### config.mk
export PLATFORM = ihp-sg13g2
export DESIGN_NAME = gh_spec_reg
export DESIGN_NICKNAME = d
export VERILOG_FILES = /design/src/rtl/gh_spec_reg.sv
export SDC_FILE = /design/constraint.sdc
export NUM_CORES = 1
export LEC_CHECK = 0
export ABC_AREA = 1
export BUFFER_PORTS_ARGS = -buffer_cell sg13g2_buf_2
export CAP_MARGIN = 20
export CORE_ASPECT_RATIO = 1.4
export CORE_MARGIN = 20
export CORE_UTILIZATION = 61
export DETAILED_ROUTE_END_ITERATION = 8
export GPL_ROUTABILITY_DRIVEN = 1
export GPL_TIMING_DRIVEN = 0
export PLACE_DENSITY_LB_ADDON = 0.12
export SYNTH_ARGS = -nofsm -noshare
export SYNTH_HDL_FRONTEND = slang
export SYNTH_SLANG_ARGS = --single-unit
### constraint.sdc
create_clock -name clk -period 1.57 [get_ports clk]
set_clock_uncertainty 0.1 [all_clocks]
set_input_delay 0.314 -clock clk [delete_from_list [all_inputs] [get_ports clk]]
set_output_delay 0.314 -clock clk [all_outputs]
set_load 0.01 [all_outputs]
### src/rtl/gh_spec_reg.sv
// gh_spec_reg: speculative global-history register with a checkpoint ring.
// Shifts predicted directions into gh, snapshots pre-shift history per
// in-flight branch, restores on redirect and frees entries on commit.
// Optional macro GH_ARCH_EN: keeps a committed history (arch_gh) that a
// flush restores; without it arch_gh is 0 and flush clears gh.
// Ports:
//   clk, rst                : clock, async active-high reset
//   pred_valid/taken        : predicted branch in; pred_ready/pred_tag out
//   cmt_valid/taken         : oldest in-flight branch retires
//   fix_valid/tag/taken     : mispredict redirect
//   flush                   : pipeline flush
//   gh, arch_gh, ckpt_count : speculative/committed history, occupancy
module gh_spec_reg #(
  parameter int GH_width = 36,
  parameter int DEPTH    = 16,
  parameter int PTR_W    = 4
) (
  input  logic                clk,
  input  logic                rst,
  input  logic                pred_valid,
  input  logic                pred_taken,
  output logic                pred_ready,
  output logic [PTR_W-1:0]    pred_tag,
  input  logic                cmt_valid,
  input  logic                cmt_taken,
  input  logic                fix_valid,
  input  logic [PTR_W-1:0]    fix_tag,
  input  logic                fix_taken,
  input  logic                flush,
  output logic [GH_width-1:0] gh,
  output logic [GH_width-1:0] arch_gh,
  output logic [PTR_W:0]      ckpt_count
);

  logic [GH_width-1:0] r_gh;
  logic [GH_width-1:0] r_ckpt [DEPTH];
  logic [PTR_W-1:0]    r_wr_ptr;
  logic [PTR_W-1:0]    r_rd_ptr;
  logic [PTR_W:0]      r_count;

  logic                w_full;
  logic                w_cmt;
  logic                w_acc;
  logic [PTR_W-1:0]    w_dist;
  logic [PTR_W:0]      w_fix_count;
  logic [GH_width-1:0] w_fix_snap;
  logic [GH_width-1:0] w_fix_gh;
  logic [GH_width-1:0] w_pred_gh;
  logic [GH_width-1:0] w_flush_gh;

  // Full is taken from the registered count, so a same-cycle commit
  // never makes room for a pred.
  assign w_full     = (r_count == (PTR_W+1)'(DEPTH));
  assign pred_ready = !w_full;
  assign pred_tag   = r_wr_ptr;
  assign gh         = r_gh;
  assign ckpt_count = r_count;

  assign w_cmt = cmt_valid && (r_count != '0);
  assign w_acc = pred_valid && !w_full && !fix_valid && !flush;

  assign w_pred_gh  = {r_gh[GH_width-2:0], pred_taken};
  assign w_fix_snap = r_ckpt[fix_tag];
  assign w_fix_gh   = {w_fix_snap[GH_width-2:0], fix_taken};

  // Fixed branch keeps its slot; pointer difference wraps mod DEPTH.
  assign w_dist      = fix_tag - r_rd_ptr;
  assign w_fix_count = {1'b0, w_dist} + (PTR_W+1)'(1)
                     - (PTR_W+1)'(w_cmt);

`ifdef GH_ARCH_EN
  logic [GH_width-1:0] r_arch_gh;
  logic [GH_width-1:0] w_arch_nxt;

  assign w_arch_nxt = {r_arch_gh[GH_width-2:0], cmt_taken};
  assign w_flush_gh = w_cmt ? w_arch_nxt : r_arch_gh;
  assign arch_gh    = r_arch_gh;

  always_ff @(posedge clk or posedge rst) begin
    if (rst) begin
      r_arch_gh <= '0;
    end else if (w_cmt) begin
      r_arch_gh <= w_arch_nxt;
    end
  end
`else
  logic w_unused_cmt_taken;

  assign w_unused_cmt_taken = cmt_taken;
  assign w_flush_gh = '0;
  assign arch_gh    = '0;
`endif

  always_ff @(posedge clk or posedge rst) begin
    if (rst) begin
      r_gh     <= '0;
      r_wr_ptr <= '0;
      r_rd_ptr <= '0;
      r_count  <= '0;
    end else begin
      if (w_cmt) begin
        r_rd_ptr <= r_rd_ptr + PTR_W'(1);
      end
      if (flush) begin
        r_gh     <= w_flush_gh;
        r_wr_ptr <= r_rd_ptr + PTR_W'(w_cmt);
        r_count  <= '0;
      end else if (fix_valid) begin
        r_gh     <= w_fix_gh;
        r_wr_ptr <= fix_tag + PTR_W'(1);
        r_count  <= w_fix_count;
      end else begin
        if (w_acc) begin
          r_gh     <= w_pred_gh;
          r_wr_ptr <= r_wr_ptr + PTR_W'(1);
        end
        r_count <= r_count + (PTR_W+1)'(w_acc)
                 - (PTR_W+1)'(w_cmt);
      end
    end
  end

  // Snapshot storage needs no reset; entries are only read once written.
  always_ff @(posedge clk) begin
    if (w_acc) begin
      r_ckpt[r_wr_ptr] <= r_gh;
    end
  end

endmodule
### Yosys cells after proc, flatten, opt, wreduce, memory -nomap -nowiden

Memories as Yosys holds them, arrays and structs flattened.
Cells that the tools add are included.

* $add $sub $neg: 9
* eq/ne operators: 1
* multiplexer cells: 10
* reduce and logical (&&, ||, !) cells: 9

Operators by type and width (number)
* $mux 36: 3
* $add 4x1->4 const B: 3
* $mux 4: 3
* $mux 5: 2
* $sub 5x1->5: 2
* $add 4x1->5 const B: 1
* $add 5x1->5: 1
* $eq 5x5->1 const B: 1
* $reduce_bool 5->1: 1
* $add 4x1->4: 1
* $logic_and 1x1->1: 4
* $sub 4x4->4: 1
* $logic_not 1->1: 3
* $reduce_bool 3->1: 1
* $mux 1: 2

* register bits after elaboration: 49
* memory bits (writable): 576
* input port bits: 13
* output and inout bits: 82
* word-level logic and storage cells: 34
* memories kept: 1

Memory list
* r_ckpt: depth 16, width 36, rd ports 1, clocked after Yosys merged registers in 0, write ports 1, RTL line 36 `logic [GH_width-1:0] r_ckpt [DEPTH];`

### Depth between registers and ports, before layout

* word-level depth: 9
* depth in mapped cells: 15
* depth with buffers taken out: 14

### Worst setup path after synthesis

No wires, ideal clock.

* path kind: reg-to-reg
* start point: register r_count[2] (netlist: ckpt_count[2])
* end point: register r_count[3] (netlist: ckpt_count[3])
* library setup time: 0.117 ns
* data arrival time: 1.298 ns
* required time: 1.353 ns
* path slack: 0.055 ns
* cell stages (with the launch flop): 13
* path buffers: 2
* clock period less this slack: 1.515 ns
* cell sequence: dfrbpq_1 -> buf_16 -> nor2_2 -> nand4_1 -> nand3_1 -> buf_8 -> nand3_1 -> nand2_2 -> nand2_2 -> o21ai_1 -> xnor2_1 -> nand2_2 -> nand2_2

* longest elaborated chain between the ends: 9
* elaborated cells between the ends (all ways): 12
* those cells by class: add/sub: 3; eq/ne: 1; mux: 2; reduce/logical: 6

Ends and longest elaborated chain
* start, declared: RTL line 39 `logic [PTR_W:0] r_count;`
* start signal, assigned: RTL line 111 `r_count <= w_fix_count;`
* start signal, assigned: RTL line 117 `r_count <= r_count + (PTR_W+1)'(w_acc)`
* $eq 5x5->1: RTL line 53 `assign w_full = (r_count == (PTR_W+1)'(DEPTH));`
* $logic_not 1->1
* named net pred_ready: RTL line 22 `output logic pred_ready,`
* $logic_and 1x1->1 (3 in series): RTL line 60 `assign w_acc = pred_valid && !w_full && !fix_valid && !flush;`
* $add 5x1->5: RTL line 117
* $sub 5x1->5: RTL line 118 `- (PTR_W+1)'(w_cmt);`
* $mux 5: RTL line 108 `end else if (fix_valid) begin`
* $mux 5: RTL line 104 `if (flush) begin`

The timed path passes the listed nets, and every way through them passes these cells.
A chain may end at the register's enable or synchronous reset.

### Worst setup path after layout

* start point: register r_count[0] (netlist: ckpt_count[0])
* end point: memory r_ckpt[2][7]

* longest elaborated chain between the ends: 7

Ends and longest elaborated chain
* $eq 5x5->1: RTL line 53
* $logic_not 1->1: RTL line 60
* $logic_and 1x1->1 (3 in series): RTL line 60
* $mux 1: RTL line 125 `if (w_acc) begin`
* $mux 1 (implied by the code): RTL line 126 `r_ckpt[r_wr_ptr] <= r_gh;`
* end, declared: RTL line 36

No other way between the ends.

==> results_dict.tcl <==
set metrics [dict create \
    grt_overflow 0 \
    clockRootBuffer "buf_16" \
    fin_ws_ps -265 \
    final_cell_mix "o21ai_1 (807), nand2_1 (668), dfrbpq_1 (604)" \
    grt_max_degree 17 \
    max_cap_violations 0 \
    place.gp.congestion 0.541 \
    wirelength_mm 219 \
    clock_path_buffers 3 \
    reg2reg_to "r_ckpt[2][7]" \
    crit_path_frequent_cell "buf_16" \
    portBuffers 52 \
    drive_gt1_share_pct 17.7 \
    htree_levels 4 \
    die_h_um 387 \
    synth_warnings 1 \
    wl_metal2_mm 80.1 \
    maxUsedRoutingLayer "Metal5" \
    r2r_start "ckpt_count[0]" \
    start_util_pct 61.7 \
    fmax_mhz 545 \
    yosysUniqueCellTypes 29 \
    worst_ir_drop_vdd_uv 15000 \
    grt_pass1_wl_mm 250 \
    drv_fanout 1 \
    dr_wl_metal3_mm 75.8 \
    powerDensity_nw_per_um2 711 \
    route.metal4.wl_mm 57.8 \
    avgRoutedWirePerCell_um 49.1 \
    synthesis.area_um2 52600 \
    status "finished with violations" \
    hold_viol_final 0 \
    timing.slew.headroom_pct 80.6 \
    clk_pin_slew_ps 30 \
    n_tap_cell 0 \
    antenna_left 0 \
    ff2ff_path_depth 12 \
    crit_chain "inv_2 -> nand4_1 -> nand3_1 -> buf_8 -> nor3_2 -> buf_8 -> buf_16 -> nand2_2 -> buf_16 -> buf_16 -> buf_16 -> o21ai_1" \
    n_fill_cell 2375 \
    ys_ff_latch 609 \
    avgSynthCellArea_um2 15.9 \
    grt_pass1_vias 27500 \
    dieArea_um2 112000 \
    slowest_stage "o21ai_1" \
    finalCritPeriodShare_pct 117 \
    cp-end-kind "flip-flop" \
    vias 34400 \
    hold_class "input port to flip-flop" \
    hold_path_startpoint "flush" \
    track_usage_pct 21.1 \
    timing.hold.ws_ps 92.0 \
    cpPeakStageDelay_ps 240 \
    io_pins 95 \
    cp.required_ps 1600 \
    violations "fanout limit, setup timing" \
    areaGrowthSynthToFinish_pct 40.2 \
    synth_top_area_share_pct 56.8 \
    synthCells 3313 \
    core_um2 85200 \
    min_to "ckpt_count[4]" \
    cp_max_fo 8 \
    drc 0 \
    synth.yosys.seq_area_share_pct 56.8 \
    fp-row-count 91 \
    die_w_um 288 \
    mostFrequentLayoutCell "o21ai_1" \
    leakagePower_uw 1.49 \
    worst_pin_slew_ps 486 \
    cts_buffers 94 \
    fin_tns_setup_ps -50060 \
    synthTopCellsByArea "dfrbpq_1 (57%), o21ai_1 (14%), nand2_1 (10%)" \
    slew_violations 0 \
    dr.pass1.iters 7 \
    cts_tree "built" \
    drtIter0Drc 5310 \
    antenna_cells 0 \
    start_kind "flip-flop" \
    worstSkewPairLatency_ps 340 \
    yosys.area.top_type "dfrbpq_1" \
    nNetsFinal 4484 \
    via_per_inst 7.70 \
    synth_ff_type "dfrbpq_1" \
    dp_hpwl_mm 139 \
    hold_path_depth 3 \
    critPathArrivalTime_ps 1870 \
    rsz0062_at_grt "yes" \
    reg2reg_setup_slack_ps -260 \
    finalCriticalPeriod_ps 1830 \
    cts_sinks 609 \
    setup_violations 577 \
    setup.worst_path.class "flip-flop to flip-flop" \
    grt_antenna_before_repair 1 \
]
==> kinds of logic after synthesis <==
family                    count (synthesis)  synth area share [%]
buffers and inverters                   536                  7.58
other                                     2                0.0276
xor gates and xnor gates                 18                 0.497
DFF                                     609                  56.8
and+or+nand+nor                         963                  14.0
AOI/OAI and AO/OA                      1185                  21.2
==> synthesized netlist by cell type (11+ instances only) <==
cell,n
xnor2_1,11
buf_1,163
o21ai_1,807
buf_2,170
nor2_1,47
a22oi_1,26
a21oi_1,292
nand3_1,88
nand2_1,760
inv_1,195
dfrbpq_1,609
nor3_1,13
a221oi_1,58
and2_1,16
nand2b_1,16
==> metal layers <==
layer   track usage [%]  vias to the layer above
Metal1                -                    13300
Metal2             48.1                    15600
Metal3             29.0                     4910
Metal4             10.2                      635
Metal5            0.439                        -
==> state kept, by name (all words and copies together), names as in the netlist <==
name        count
ckpt_count      5
r_rd_ptr        4
pred_tag        4
r_ckpt        560
gh             36
==> worst max-delay path by stage <==
stage             startpoint       endpoint  slack, ps  cells after the start
6_report       ckpt_count[0]   r_ckpt[2][7]       -260                     12
5_1_grt        ckpt_count[0]   r_ckpt[2][7]       -350                     12
4_1_cts        ckpt_count[3]  r_ckpt[2][25]        -30                     11
3_5_place_dp      fix_tag[2]         gh[25]      -1630                     14
3_3_place_gp      fix_tag[2]         gh[25]       -850                     10
2_1_floorplan  ckpt_count[2]  ckpt_count[3]         60                     12
==> repair_timing <==
item,CTS,global route
hold buffers,1,0
pin swaps,29,30
endpoints found under the setup margin,597,585
setup buffers,20,90
endpoints found under the hold margin,2,0
cloned,0,0
gates resized for setup,695,471
==> power by group <==
part,switching (uW),total [uW],internal [uW]
Combinational,5450,8710,3260
Sequential,2120,29500,27400
Clock,5120,14200,9070
Total,12700,52400,39700
==> critical path, delay by kind of cell (launching register included) <==
kind                   cells  cell delay, ps
AND/OR/NAND/NOR            4             430
AO/OA/AOI/OAI              1             240
buffers and inverters      7             640
flip-flops                 1             200
==> final cells by class <==
cell class / instances / area (um2) / share of cell area, %
Buffer: 333 / 6060 / 8.22
Clock buffer: 98 / 4450 / 6.03
Clock inverter: 1 / 5.44 / 0.00739
Inverter: 197 / 1090 / 1.48
Multi-Input combinational cell: 2166 / 19100 / 25.9
Sequential cell: 609 / 29800 / 40.5
Tie cell: 596 / 4330 / 5.87
Timing Repair Buffer: 474 / 8820 / 12.0
==> per-stage QoR <==
stage	utilization [%]	setup slack (ps)	total power, uW	cells	area [um2]
after global placement	67.3	-855	34800	3959	57300
final	86.5	-265	52400	4474	73700
after global routing	86.5	-350	53300	4474	73700
after floorplan	-	55.4	32900	3907	56900
after CTS	79.8	-34.0	49500	4387	68000
after detailed placement	69.9	-1630	35500	4270	59600
Power figures use the tool's default switching activity.
